**src/rtl/mult_n_seq_pkg.sv**
```systemverilog
// Shared types and constants for the sequential shift-add multiplier.
package mult_n_seq_pkg;

    localparam int unsigned DefaultWidth = 8;

    typedef enum logic [1:0] {
        StIdle,
        StCalc,
        StFix,
        StDone
    } state_e;

    // Bits needed to hold an iteration count from 0 to width inclusive.
    function automatic int unsigned cnt_width(input int unsigned width);
        return $clog2(width + 1);
    endfunction

endpackage

```
**src/rtl/mult_n_seq_if.sv**
```systemverilog
// Operand/result bundle between a requester and the multiplier.
interface mult_n_seq_if #(
    parameter int unsigned WIDTH = mult_n_seq_pkg::DefaultWidth
);
    logic               init;
    logic               signed_mode;
    logic [WIDTH-1:0]   A;
    logic [WIDTH-1:0]   B;
    logic [2*WIDTH-1:0] pp;
    logic               busy;
    logic               done;

    modport master (
        output init, signed_mode, A, B,
        input  pp, busy, done
    );

    modport slave (
        input  init, signed_mode, A, B,
        output pp, busy, done
    );
endinterface

```
**src/rtl/mult_n_seq_ctrl.sv**
```systemverilog
// Sequencing FSM and iteration counter; owns the busy/done flags.
module mult_n_seq_ctrl import mult_n_seq_pkg::*; #(
    parameter int unsigned WIDTH = DefaultWidth
) (
    input  logic   clk,
    input  logic   rst_n,
    input  logic   init_i,
    output logic   start_o,
    output state_e state_o,
    output logic   busy_o,
    output logic   done_o
);
    localparam int unsigned CntW = cnt_width(WIDTH);

    state_e          state_q, state_d;
    logic [CntW-1:0] cnt_q, cnt_d;
    logic            busy_q, busy_d;
    logic            done_q, done_d;

    // Next state: accept init only when idle or holding a result; CALC runs exactly WIDTH edges.
    always_comb begin
        state_d = state_q;
        cnt_d   = cnt_q;
        busy_d  = busy_q;
        done_d  = done_q;
        start_o = 1'b0;
        unique case (state_q)
            StIdle, StDone: begin
                if (init_i) begin
                    start_o = 1'b1;
                    state_d = StCalc;
                    cnt_d   = CntW'(WIDTH);
                    busy_d  = 1'b1;
                    done_d  = 1'b0;
                end
            end
            StCalc: begin
                cnt_d = cnt_q - CntW'(1);
                if (cnt_q == CntW'(1)) begin
                    state_d = StFix;
                end
            end
            StFix: begin
                state_d = StDone;
                busy_d  = 1'b0;
                done_d  = 1'b1;
            end
            default: state_d = StIdle;
        endcase
    end

    // State, counter and status flag registers.
    always_ff @(posedge clk or negedge rst_n) begin
        if (!rst_n) begin
            state_q <= StIdle;
            cnt_q   <= '0;
            busy_q  <= 1'b0;
            done_q  <= 1'b0;
        end else begin
            state_q <= state_d;
            cnt_q   <= cnt_d;
            busy_q  <= busy_d;
            done_q  <= done_d;
        end
    end

    assign state_o = state_q;
    assign busy_o  = busy_q;
    assign done_o  = done_q;

endmodule

```
**src/rtl/mult_n_seq.sv**
```systemverilog
// Fixed-latency sequential shift-add multiplier, signed (sign-magnitude) or unsigned.
module mult_n_seq import mult_n_seq_pkg::*; #(
    parameter int unsigned WIDTH = DefaultWidth
) (
    input  logic        clk,
    input  logic        rst_n,
    mult_n_seq_if.slave bus
);
    localparam int unsigned ProdW = 2 * WIDTH;

    state_e state;
    logic   start;
    logic   busy;
    logic   done;

    logic [ProdW-1:0] acc_q, acc_d;
    logic [ProdW-1:0] mcand_q, mcand_d;
    logic [WIDTH-1:0] mplier_q, mplier_d;
    logic             neg_q, neg_d;
    logic [ProdW-1:0] pp_q, pp_d;
    logic [WIDTH-1:0] a_mag, b_mag;

    mult_n_seq_ctrl #(
        .WIDTH (WIDTH)
    ) u_ctrl (
        .clk     (clk),
        .rst_n   (rst_n),
        .init_i  (bus.init),
        .start_o (start),
        .state_o (state),
        .busy_o  (busy),
        .done_o  (done)
    );

    // Operand magnitudes; the most negative value maps to 2^(WIDTH-1) as an unsigned pattern.
    always_comb begin
        a_mag = (bus.signed_mode && bus.A[WIDTH-1]) ? (~bus.A + WIDTH'(1)) : bus.A;
        b_mag = (bus.signed_mode && bus.B[WIDTH-1]) ? (~bus.B + WIDTH'(1)) : bus.B;
    end

    // Datapath next state: load on start, shift-add in CALC, apply sign in FIX.
    always_comb begin
        acc_d    = acc_q;
        mcand_d  = mcand_q;
        mplier_d = mplier_q;
        neg_d    = neg_q;
        pp_d     = pp_q;
        if (start) begin
            acc_d    = '0;
            mcand_d  = {{WIDTH{1'b0}}, a_mag};
            mplier_d = b_mag;
            neg_d    = bus.signed_mode & (bus.A[WIDTH-1] ^ bus.B[WIDTH-1]);
        end else if (state == StCalc) begin
            if (mplier_q[0]) begin
                acc_d = acc_q + mcand_q;
            end
            mplier_d = mplier_q >> 1;
            mcand_d  = mcand_q << 1;
        end else if (state == StFix) begin
            // Negating zero yields zero, so no negative-zero special case is needed.
            pp_d = neg_q ? (~acc_q + ProdW'(1)) : acc_q;
        end
    end

    // Datapath registers.
    always_ff @(posedge clk or negedge rst_n) begin
        if (!rst_n) begin
            acc_q    <= '0;
            mcand_q  <= '0;
            mplier_q <= '0;
            neg_q    <= 1'b0;
            pp_q     <= '0;
        end else begin
            acc_q    <= acc_d;
            mcand_q  <= mcand_d;
            mplier_q <= mplier_d;
            neg_q    <= neg_d;
            pp_q     <= pp_d;
        end
    end

    assign bus.pp   = pp_q;
    assign bus.busy = busy;
    assign bus.done = done;

endmodule

```
**src/flat_wrapper.sv**
```systemverilog
// flat-port wrapper written by rule: the top's interface ports become plain ports
module mult_n_seq_flat import mult_n_seq_pkg::*;
#(
    parameter int unsigned WIDTH = DefaultWidth
)
  (clk, rst_n, bus_init, bus_signed_mode, bus_A, bus_B, bus_pp, bus_busy, bus_done);
  mult_n_seq_if #(.WIDTH(WIDTH)) bus_i ();
  input  logic clk;
  input  logic rst_n;
  input wire logic [$bits(bus_i.init)-1:0] bus_init;
  input wire logic [$bits(bus_i.signed_mode)-1:0] bus_signed_mode;
  input wire logic [$bits(bus_i.A)-1:0] bus_A;
  input wire logic [$bits(bus_i.B)-1:0] bus_B;
  output wire logic [$bits(bus_i.pp)-1:0] bus_pp;
  output wire logic [$bits(bus_i.busy)-1:0] bus_busy;
  output wire logic [$bits(bus_i.done)-1:0] bus_done;
  assign bus_i.init = bus_init;
  assign bus_i.signed_mode = bus_signed_mode;
  assign bus_i.A = bus_A;
  assign bus_i.B = bus_B;
  assign bus_pp = bus_i.pp;
  assign bus_busy = bus_i.busy;
  assign bus_done = bus_i.done;
  mult_n_seq #(.WIDTH(WIDTH)) u_core (.clk(clk), .rst_n(rst_n), .bus(bus_i));
endmodule
```
**config.mk**
```make
export PLATFORM = asap7
export DESIGN_NAME = mult_n_seq_flat
export DESIGN_NICKNAME = d
export VERILOG_FILES = /design/src/rtl/mult_n_seq_pkg.sv /design/src/rtl/mult_n_seq_if.sv /design/src/rtl/mult_n_seq_ctrl.sv /design/src/rtl/mult_n_seq.sv /design/src/flat_wrapper.sv
export SDC_FILE = /design/constraint.sdc
export NUM_CORES = 1
export LEC_CHECK = 0
export ABC_CLOCK_PERIOD_IN_PS = 450
export BUFFER_PORTS_ARGS = -buffer_cell BUFx2_ASAP7_75t_R
export CORE_MARGIN = 2
export CORE_UTILIZATION = 48
export CORNER = BC
export DETAILED_ROUTE_END_ITERATION = 12
export PLACE_DENSITY = 0.68
export SLEW_MARGIN = 40
export SYNTH_ARGS = -nofsm -noshare
export SYNTH_HDL_FRONTEND = slang
export SYNTH_SLANG_ARGS = --single-unit
```
**constraint.sdc**
```tcl
# times in ps, capacitances in fF
create_clock -name clk -period 450 [get_ports clk]
set_clock_uncertainty 20 [all_clocks]
set_input_delay 45 -clock clk [delete_from_list [all_inputs] [get_ports clk]]
set_output_delay 45 -clock clk [all_outputs]
set_load 5 [all_outputs]
```
==> run summary, run 1 <==
Place
• **placed cell area** 71.7 sq um
• **HPWL reported at the end of detailed placement** 909 um
• **input/output buffers** 37
• **GPL Wtd Cong** 0.575

Synth
• **largest cells by area after synthesis** DFFASRHQNx1_ASAP7_75t_R (37%), AO21x1_ASAP7_75t_R (7.5%), XOR2x2_ASAP7_75t_R (7.5%), XNOR2x2_ASAP7_75t_R (4.8%), OAI21x1_ASAP7_75t_R (4.8%)
• **synth unique cells** 36
• **dominant synthesized flop cell** DFFASRHQNx1_ASAP7_75t_R
• **count leader, synth** DFFASRHQNx1_ASAP7_75t_R
• **most area-hungry cell type in the Yosys netlist** DFFASRHQNx1_ASAP7_75t_R
• **sequential share of the synthesized area** 0.372
• **Async S/R FF share, synth** 1.00
• **top cells by instance count after synthesis** DFFASRHQNx1_ASAP7_75t_R (65), AO21x1_ASAP7_75t_R (57), INVx1_ASAP7_75t_R (49)
• **proportion of netlist area held by the largest area contributor** 0.372
• **Syn Std Cell Area** 66.2 sq um
• **warnings from Yosys** 1
• **Gate Count Post-Synth** 483
• **mean post-synth cell area** 0.137 sq um
• **Seq cells post-synth** 65

Die
• **Horiz. Die Dim** 15.7 um
• **placeable core area** 132 sq um
• **Placement Rows** 42
• **ports placed on the boundary** 38
• **starting density of the core** 0.501
• **area of the die** 248 sq um
• **die outline height** 15.7 um

Worst setup path
• **CP Capture Type** flip-flop
• **Arrival @ worst endpoint** 334 ps
• **type of origin of the critical path** flip-flop
• **CP Cell Sequence** NOR2x1, FAx1, MAJx2, MAJx2, OA211x2, OA31x2, OA21x2, XNOR2x2, OAI21x1, OA21x2
• **critical path's slowest cell** DFFASRHQNx1_ASAP7_75t_R
• **Required @ worst endpoint** 463 ps
• **Max stage delay on crit path** 72 ps
• **critical path fanouts, max** 10
• **Crit Path Class** reg -> reg
• **Crit path max-delay family** compound AO/OA/AOI/OAI gates
• **Worst Path Buf+Inv** 0

Finish
• **area added between synthesis and finish** 11.6%
• **count of nets after finishing** 586
• **proportion of layout cells with a drive suffix above 1** 0.349
• **fin util** 0.559
• **Filler Cell Count** 741
• **post-route design area** 73.9 sq um
• **antenna cell count** 0

STA
• **final hold vios** 0
• **headroom to the max-slew limit** 0.493
• **Tmin final** 320 ps
• **portion of the clock cycle consumed by the worst path in the final layout** 0.712
• **worst-case hold slack** 2.19 ps
• **unrepaired setup endpoints after global routing** false
• **worst slew pin tran** 162 ps
• **Achievable Freq** 3120 MHz
• **Setup Total Neg Slack** 0 ps
• **Max Transition Viols Final** 0
• **final count of negative-setup-slack endpoints** 0

Detailed routing
• **number of antenna-violating nets in the routed design** 0
• **mean number of vias per cell** 6.91
• **initial drt markers** 100
• **total routed wirelength** 1200 um
• **Vias** 4519
• **drt first pass iters** 2
• **remaining routing DRC violations** 0
• **average wire per cell in the routed design** 1.83 um

CTS
• **Clock Latency Late Sink** 47 ps
• **number of sinks handled by clock tree synthesis** 65
• **H-tree levels** 3
• **Resized cells post-CTS** 0
• **number of buffers created by CTS** 9
• **clock tree from TritonCTS** done
• **CTS clk-pin slew, worst paths** 16 ps
• **post-CTS setup-driven buffer insertion count** 0
• **Max clock buf depth** 2
• **Root Buffer Master** BUFx4_ASAP7_75t_R

Global routing
• **pin count of the biggest net entering global routing** 32
• **total global-route track usage** 0.0604
• **global-route wire length before repair** 1970 um
• **overflow left after global routing** 0
• **number of global-route vias before repair** 4101

Run status
• **run status** finished clean

Power
• **power density relative to cell area** 24400 mW/mm^2
• **leakage power summed over all cells** 40.3 nW
• **VDD IR max** 6000 uV
• **Final Power** 0.00181 W

Hold path
• **class of the tightest hold or removal check** in -> reg

Job
• **max_cap viols** 0

## placed cells by master, fill, tap and decap left out
cell type | synthesis | final
AND2x2_ASAP7_75t_R | 21 | 21
AND3x1_ASAP7_75t_R | 23 | 23
AND4x1_ASAP7_75t_R | 5 | 5
AND5x2_ASAP7_75t_R | 1 | 1
AO21x1_ASAP7_75t_R | 57 | 57
AO221x1_ASAP7_75t_R | 2 | 2
AO32x1_ASAP7_75t_R | 2 | 2
AOI211x1_ASAP7_75t_R | 1 | 1
AOI21x1_ASAP7_75t_R | 1 | 1
BUFx12_ASAP7_75t_R | 0 | 2
BUFx12f_ASAP7_75t_R | 0 | 1
BUFx16f_ASAP7_75t_R | 0 | 1
BUFx2_ASAP7_75t_R | 31 | 46
BUFx3_ASAP7_75t_R | 4 | 2
BUFx4_ASAP7_75t_R | 0 | 9
BUFx8_ASAP7_75t_R | 0 | 1
DFFASRHQNx1_ASAP7_75t_R | 65 | 65
FAx1_ASAP7_75t_R | 1 | 1
INVx1_ASAP7_75t_R | 49 | 49
INVx3_ASAP7_75t_R | 0 | 1
MAJx2_ASAP7_75t_R | 10 | 10
NAND2x1_ASAP7_75t_R | 25 | 25
NAND3x1_ASAP7_75t_R | 2 | 2
NOR2x1_ASAP7_75t_R | 10 | 10
OA211x2_ASAP7_75t_R | 19 | 19
OA21x2_ASAP7_75t_R | 20 | 20
OA222x2_ASAP7_75t_R | 1 | 1
OA22x2_ASAP7_75t_R | 2 | 2
OA31x2_ASAP7_75t_R | 2 | 2
OAI21x1_ASAP7_75t_R | 27 | 27
OAI22x1_ASAP7_75t_R | 3 | 3
OR2x2_ASAP7_75t_R | 9 | 9
OR3x1_ASAP7_75t_R | 27 | 27
OR4x1_ASAP7_75t_R | 4 | 4
OR5x1_ASAP7_75t_R | 1 | 1
TIEHIx1_ASAP7_75t_R | 1 | 65
XNOR2x2_ASAP7_75t_R | 20 | 20
XOR2x1_ASAP7_75t_R | 1 | 1
XOR2x2_ASAP7_75t_R | 31 | 31
## what timing repair did
action                     CTS  global route
hold buffers                 6             0
hold endpoints to repair    22             0
setup endpoints to repair    0             0
## kinds of logic (layout without fill, tap and decap cells)
group | Yosys count | in the layout | share of synthesized area
AOI/OAI and AO/OA | 137 | 137 | 0.220
xor gates and xnor gates | 52 | 52 | 0.126
adders and majority gates | 11 | 11 | 0.0229
buffers and inverters | 89 | 112 | 0.0819
DFF | 65 | 65 | 0.372
other | 1 | 65 | 0.000660
and+or+nand+nor | 128 | 128 | 0.177
## routing by layer
metal  routed length, um  up-vias  GRT usage  part of all wire
M1                     -     1718          -                 -
M3                   555      224      0.112              0.46
M5                    51        0     0.0257             0.043
M6                     0        0          0                 0
M4                    95       31     0.0167             0.079
M7                     0        -          0                 0
M2                   495     2546      0.142              0.41
## state kept, by name, indices dropped and copies added (netlist names)
signal	count
u_core.u_ctrl.done_o	1
u_core.u_ctrl.state_o	2
u_core.acc_q	16
u_core.bus.pp	16
u_core.mplier_q	8
u_core.neg_q	1
u_core.u_ctrl.cnt_q	4
u_core.mcand_q	16
u_core.u_ctrl.busy_o	1
## worst register-to-register path, delay by kind of cell (launching register included)
kind,cells,stage delay [ps]
AO/OA/AOI/OAI,5,93
AND/OR/NAND/NOR,1,23
flip-flops,1,72
XOR/XNOR,1,26
adder cells (fa/ha/maj),3,73
## area by class of cell
type / instances / area, sq um / area share
sequential: 65 / 24.6 / 0.333
tap: 84 / 2.45 / 0.0331
inverter: 49 / 2.14 / 0.0290
timing repair buffer: 47 / 3.89 / 0.0526
multi-input combinational: 328 / 36.1 / 0.489
clock inverter: 1 / 0.0729 / 0.000986
tie: 65 / 2.84 / 0.0384
clock buffer: 15 / 1.78 / 0.0241
## per-stage QoR
stage,setup slack (ps),cells
detailed placement,135,632
finish,130,654
CTS,132,654
global placement,139,630
floorplan,164,547
global route,120,654
## power breakdown
part,leakage [nW],switching (W),internal (W)
Clock,1.47,0.0000778,0.0000968
Combinational,31.4,0.000506,0.000601
Sequential,7.48,0.000162,0.000363
## path summary, 6_finish.rpt
path | from | to | slack, ps | cells after the start
max | u_core.acc_q[0] | u_core.acc_q[14] | 130 | 10
min | bus_B[6] | u_core.mplier_q[7] | 2 | 3
max reg2reg | u_core.acc_q[0] | u_core.acc_q[14] | 130 | 10
min reg2reg | u_core.acc_q[15] | u_core.acc_q[15] | 26 | 1
max in group asynchronous | rst_n | u_core.mcand_q[7] | 346 | 4
min in group asynchronous | rst_n | u_core.mplier_q[1] | 10 | 3
No activity file was read; power rests on OpenSTA's default activity.
==> inputs of run 2 (changes only) <==
ABC_CLOCK_PERIOD_IN_PS = 340   (was 450)
clock period = 340 ps   (was 450 ps; I/O delays follow)
==> run summary, run 2 (synthesis results as in run 1) <==
CTS
• **Root Buffer Master** BUFx4_ASAP7_75t_R
• **hold_buf cts** 23
• **H-tree levels** 3
• **number of sinks handled by clock tree synthesis** 65
• **post-CTS setup-driven buffer insertion count** 0
• **clock tree from TritonCTS** done
• **Resized cells post-CTS** 0
• **number of buffers created by CTS** 9
• **Max clock buf depth** 2
• **Clock Latency Late Sink** 47 ps
• **CTS clk-pin slew, worst paths** 16 ps

Worst setup path
• **Required @ worst endpoint** 353 ps
• **type of origin of the critical path** flip-flop
• **Max stage delay on crit path** 60 ps
• **Crit path max-delay family** compound AO/OA/AOI/OAI gates
• **CP Cell Sequence** NOR2x1, FAx1, MAJx2, MAJx2, OA211x2, OA31x2, OA21x2, XNOR2x2, OAI21x1, OA21x2
• **critical path fanouts, max** 6
• **critical path's slowest cell** DFFASRHQNx1_ASAP7_75t_R
• **Arrival @ worst endpoint** 312 ps
• **Worst Path Buf+Inv** 0
• **CP Capture Type** flip-flop
• **Crit Path Class** reg -> reg

Place
• **input/output buffers** 37
• **GPL Wtd Cong** 0.563
• **HPWL reported at the end of detailed placement** 928 um

Detailed routing
• **drt first pass iters** 4
• **average wire per cell in the routed design** 1.79 um
• **wire length on M2** 492 um
• **M3 routed WL** 582 um
• **mean number of vias per cell** 6.72
• **total routed wirelength** 1220 um
• **initial drt markers** 93
• **number of antenna-violating nets in the routed design** 0
• **M4 Routed Length** 101 um
• **Vias** 4563
• **remaining routing DRC violations** 0

Power
• **leakage power summed over all cells** 42.0 nW
• **Final Power** 0.00241 W
• **VDD IR max** 8130 uV
• **power density relative to cell area** 31700 mW/mm^2

Die
• **Placement Rows** 42
• **starting density of the core** 0.501
• **Horiz. Die Dim** 15.7 um
• **area of the die** 248 sq um
• **die outline height** 15.7 um
• **placeable core area** 132 sq um
• **ports placed on the boundary** 38

Job
• **max_cap viols** 0

STA
• **Max Transition Viols Final** 0
• **Achievable Freq** 3340 MHz
• **final count of negative-setup-slack endpoints** 0
• **Setup Total Neg Slack** 0 ps
• **Tmin final** 299 ps
• **final hold vios** 0
• **worst slew pin tran** 125 ps
• **portion of the clock cycle consumed by the worst path in the final layout** 0.880
• **unrepaired setup endpoints after global routing** false
• **headroom to the max-slew limit** 0.609

Finish
• **Filler Cell Count** 723
• **proportion of layout cells with a drive suffix above 1** 0.376
• **area added between synthesis and finish** 14.7%
• **top library cells by usage in the layout, fill and taps aside** DFFASRHQNx1_ASAP7_75t_R (65), TIEHIx1_ASAP7_75t_R (65), BUFx2_ASAP7_75t_R (63), AO21x1_ASAP7_75t_R (57), INVx1_ASAP7_75t_R (49)
• **Sequential Area** 24.6 sq um
• **antenna cell count** 0
• **area of the multi-input gates** 36.1 sq um
• **count of nets after finishing** 611

Global routing
• **total global-route track usage** 0.0620
• **global-route wire length before repair** 2030 um
• **overflow left after global routing** 0
• **number of global-route vias before repair** 4239
• **pin count of the biggest net entering global routing** 26

Run status
• **run status** finished clean

Hold path
• **class of the tightest hold or removal check** in -> async

## run 2: cell count changes in the layout (fill, tap and decap cells not counted), sizes merged
cell  delta
BUF     +25
## run 2: stage by stage
stage | instance area, sq um | std cells | hold WS [ps] | setup WS, ps | utilization
floorplan | 69.0 | 547 | -2.90 | 54.3 | -
global placement | 71.8 | 638 | 26.0 | 48.9 | 0.543
detailed placement | 72.4 | 640 | 25.6 | 43.9 | 0.548
CTS | 75.9 | 679 | 1.63 | 41.1 | 0.574
global route | 75.9 | 679 | 1.23 | 33.2 | 0.574
finish | 75.9 | 679 | 1.89 | 40.7 | 0.574
## run 2: area by class of cell
| type | count | share of cell area |
|---|---|---|
| clock inverter | 1 | 0.000960 |
| tie | 65 | 0.0374 |
| inverter | 49 | 0.0282 |
| sequential | 65 | 0.324 |
| clock buffer | 15 | 0.0234 |
| tap | 84 | 0.0323 |
| timing repair buffer | 72 | 0.0776 |
| multi-input combinational | 328 | 0.476 |
## run 2: power by group
group          switching (W)  internal, W  total (W)
Clock               0.000102     0.000128   0.000230
Combinational       0.000696     0.000812    0.00151
Sequential          0.000189     0.000480   0.000669
## run 2: layer usage
metal  share of wire  vias up  global-route usage
M4             0.083       28              0.0164
M5             0.033        0              0.0240
M7                 0        -                   0
M3              0.48      211               0.119
M6                 0        0                   0
M1                 -     1769                   -
M2              0.40     2555               0.144
## run 2: path summary, 6_finish.rpt
check,end,slack (ps),startpoint,cells past startpoint
worst max-delay path,u_core.acc_q[14],41,u_core.mcand_q[0],10
worst min-delay path,u_core.u_ctrl.busy_o,2,rst_n,4
worst max register to register,u_core.acc_q[14],41,u_core.mcand_q[0],10
worst min register to register,u_core.acc_q[15],26,u_core.acc_q[15],1
max in group asynchronous,u_core.acc_q[14],265,rst_n,4
min in group clk,u_core.neg_q,4,bus_signed_mode,3
## run 2: worst register-to-register path, delay by kind of cell, from the launching register on
kind                       cells  stage delay (ps)
adders and majority gates      3               70
and+or+nand+nor                1               17
AOI/OAI and AO/OA              5               93
xor gates and xnor gates       1               26
DFF                            1               60
==> inputs of run 3 (changes only) <==
==> constraint.sdc (replaced) <==
# times in ps, capacitances in fF
create_clock -name clk -period 340 [get_ports clk]
set_clock_uncertainty 20 [all_clocks]
set_input_delay 51 -clock clk [delete_from_list [all_inputs] [get_ports clk]]
set_output_delay 51 -clock clk [all_outputs]
set_load 5 [all_outputs]
==> run summary, run 3 (synthesis results as in run 1) <==
Run status
• **run status** finished clean

CTS
• **Clock Latency Late Sink** 48 ps
• **number of sinks handled by clock tree synthesis** 65
• **post-CTS setup-driven buffer insertion count** 0
• **CTS clk-pin slew, worst paths** 16 ps
• **clock tree from TritonCTS** done
• **Max clock buf depth** 2
• **Root Buffer Master** BUFx4_ASAP7_75t_R
• **number of buffers created by CTS** 9
• **H-tree levels** 3

Detailed routing
• **drt first pass iters** 4
• **mean number of vias per cell** 6.80
• **initial drt markers** 68
• **number of antenna-violating nets in the routed design** 0
• **total routed wirelength** 1190 um
• **Vias** 4480
• **remaining routing DRC violations** 0
• **average wire per cell in the routed design** 1.81 um

Worst setup path
• **endpoint of the worst-slack reg-to-reg timing path** u_core.acc_q[14]
• **Crit path max-delay family** compound AO/OA/AOI/OAI gates
• **Max stage delay on crit path** 60 ps
• **type of origin of the critical path** flip-flop
• **startpoint of the worst-slack reg-to-reg timing path** u_core.mcand_q[0]
• **Register-to-Register Path Depth** 10
• **Required @ worst endpoint** 354 ps
• **critical path startpoint** u_core.mcand_q[0]
• **CP Cell Sequence** NOR2x1, FAx1, MAJx2, MAJx2, OA211x2, OA31x2, OA21x2, XNOR2x2, OAI21x1, OA21x2
• **CP Capture Type** flip-flop
• **Worst Path Buf+Inv** 0
• **critical path fanouts, max** 6
• **critical path's slowest cell** DFFASRHQNx1_ASAP7_75t_R
• **Arrival @ worst endpoint** 313 ps
• **reg2reg setup slack** 41 ps
• **Crit Path Class** reg -> reg

Die
• **die outline height** 15.7 um
• **ports placed on the boundary** 38
• **area of the die** 248 sq um
• **starting density of the core** 0.501
• **Placement Rows** 42
• **placeable core area** 132 sq um
• **Horiz. Die Dim** 15.7 um

Job
• **max_cap viols** 0

Finish
• **area added between synthesis and finish** 12.7%
• **count of nets after finishing** 591
• **fin util** 0.564
• **top library cells by usage in the layout, fill and taps aside** DFFASRHQNx1_ASAP7_75t_R (65), TIEHIx1_ASAP7_75t_R (65), AO21x1_ASAP7_75t_R (57), INVx1_ASAP7_75t_R (49), BUFx2_ASAP7_75t_R (41)
• **proportion of layout cells with a drive suffix above 1** 0.355
• **post-route design area** 74.6 sq um
• **antenna cell count** 0
• **Filler Cell Count** 716

Power
• **power density relative to cell area** 33000 mW/mm^2
• **VDD IR max** 8580 uV
• **leakage power summed over all cells** 41.3 nW
• **Final Power** 0.00246 W

STA
• **Max Transition Viols Final** 0
• **headroom to the max-slew limit** 0.582
• **portion of the clock cycle consumed by the worst path in the final layout** 0.879
• **final count of negative-setup-slack endpoints** 0
• **Tmin final** 299 ps
• **Achievable Freq** 3350 MHz
• **worst setup margin** 41.3 ps
• **final hold vios** 0
• **worst slew pin tran** 134 ps
• **unrepaired setup endpoints after global routing** false
• **Setup Total Neg Slack** 0 ps

Place
• **worst slack, placed** 45.1 ps
• **input/output buffers** 37
• **GPL Wtd Cong** 0.564
• **HPWL reported at the end of detailed placement** 910 um
• **placed cell area** 71.9 sq um

Global routing
• **total global-route track usage** 0.0609
• **pin count of the biggest net entering global routing** 48
• **number of global-route vias before repair** 4165
• **overflow left after global routing** 0
• **global-route wire length before repair** 1990 um

Hold path
• **class of the tightest hold or removal check** in -> async

## run 3: routing by layer
layer  vias to the layer above  GRT usage  part of all wire  wire, um
M2                        2515      0.141              0.41       487
M5                           2     0.0234             0.040        48
M1                        1729          -                 -         -
M7                           -    0.00278            0.0059         7
M6                           2          0                 0         0
M4                          39     0.0202             0.086       102
M3                         193      0.112              0.46       546
## run 3: worst max-delay path by stage
stage | to | slack, ps | depth (start not counted)
2_1_floorplan | u_core.acc_q[14] | 54 | 11
3_3_place_gp | u_core.acc_q[14] | 49 | 10
3_5_place_dp | u_core.acc_q[14] | 45 | 10
4_1_cts | u_core.acc_q[14] | 42 | 10
5_1_grt | u_core.acc_q[14] | 35 | 10
6_report | u_core.acc_q[14] | 41 | 10
## run 3: area by class of cell
type,instances,area [sq um],area share
multi-input cells,328,36.1,0.484
clock buffers,15,2.32,0.0311
inverters,49,2.14,0.0287
flip-flops and latches,65,24.6,0.330
well taps,84,2.45,0.0328
tie cells,65,2.84,0.0381
clock inverters,1,0.0875,0.00117
repair buffers,52,4.01,0.0537
## run 3: stage by stage
stage          std cells  hold slack, ps
4_1_cts              658          0.0958
2_1_floorplan        547            14.1
5_1_grt              659          0.0971
3_5_place_dp         639            26.3
6_report             659           0.205
3_3_place_gp         639            26.0
## run 3: what timing repair did
action / in CTS / in global routing
endpoints found under the hold margin: 19 / 1
gates resized for setup: 0 / 0
hold buffers: 3 / 1
## run 3: where the power goes
| group | total [W] | switching, W | leakage, nW | internal (W) |
|---|---|---|---|---|
| registers | 0.000667 | 0.000187 | 7.48 | 0.000480 |
| clock network | 0.000290 | 0.000107 | 2.12 | 0.000183 |
| logic | 0.00150 | 0.000696 | 31.7 | 0.000806 |
| total | 0.00246 | 0.000990 | 41.3 | 0.00147 |
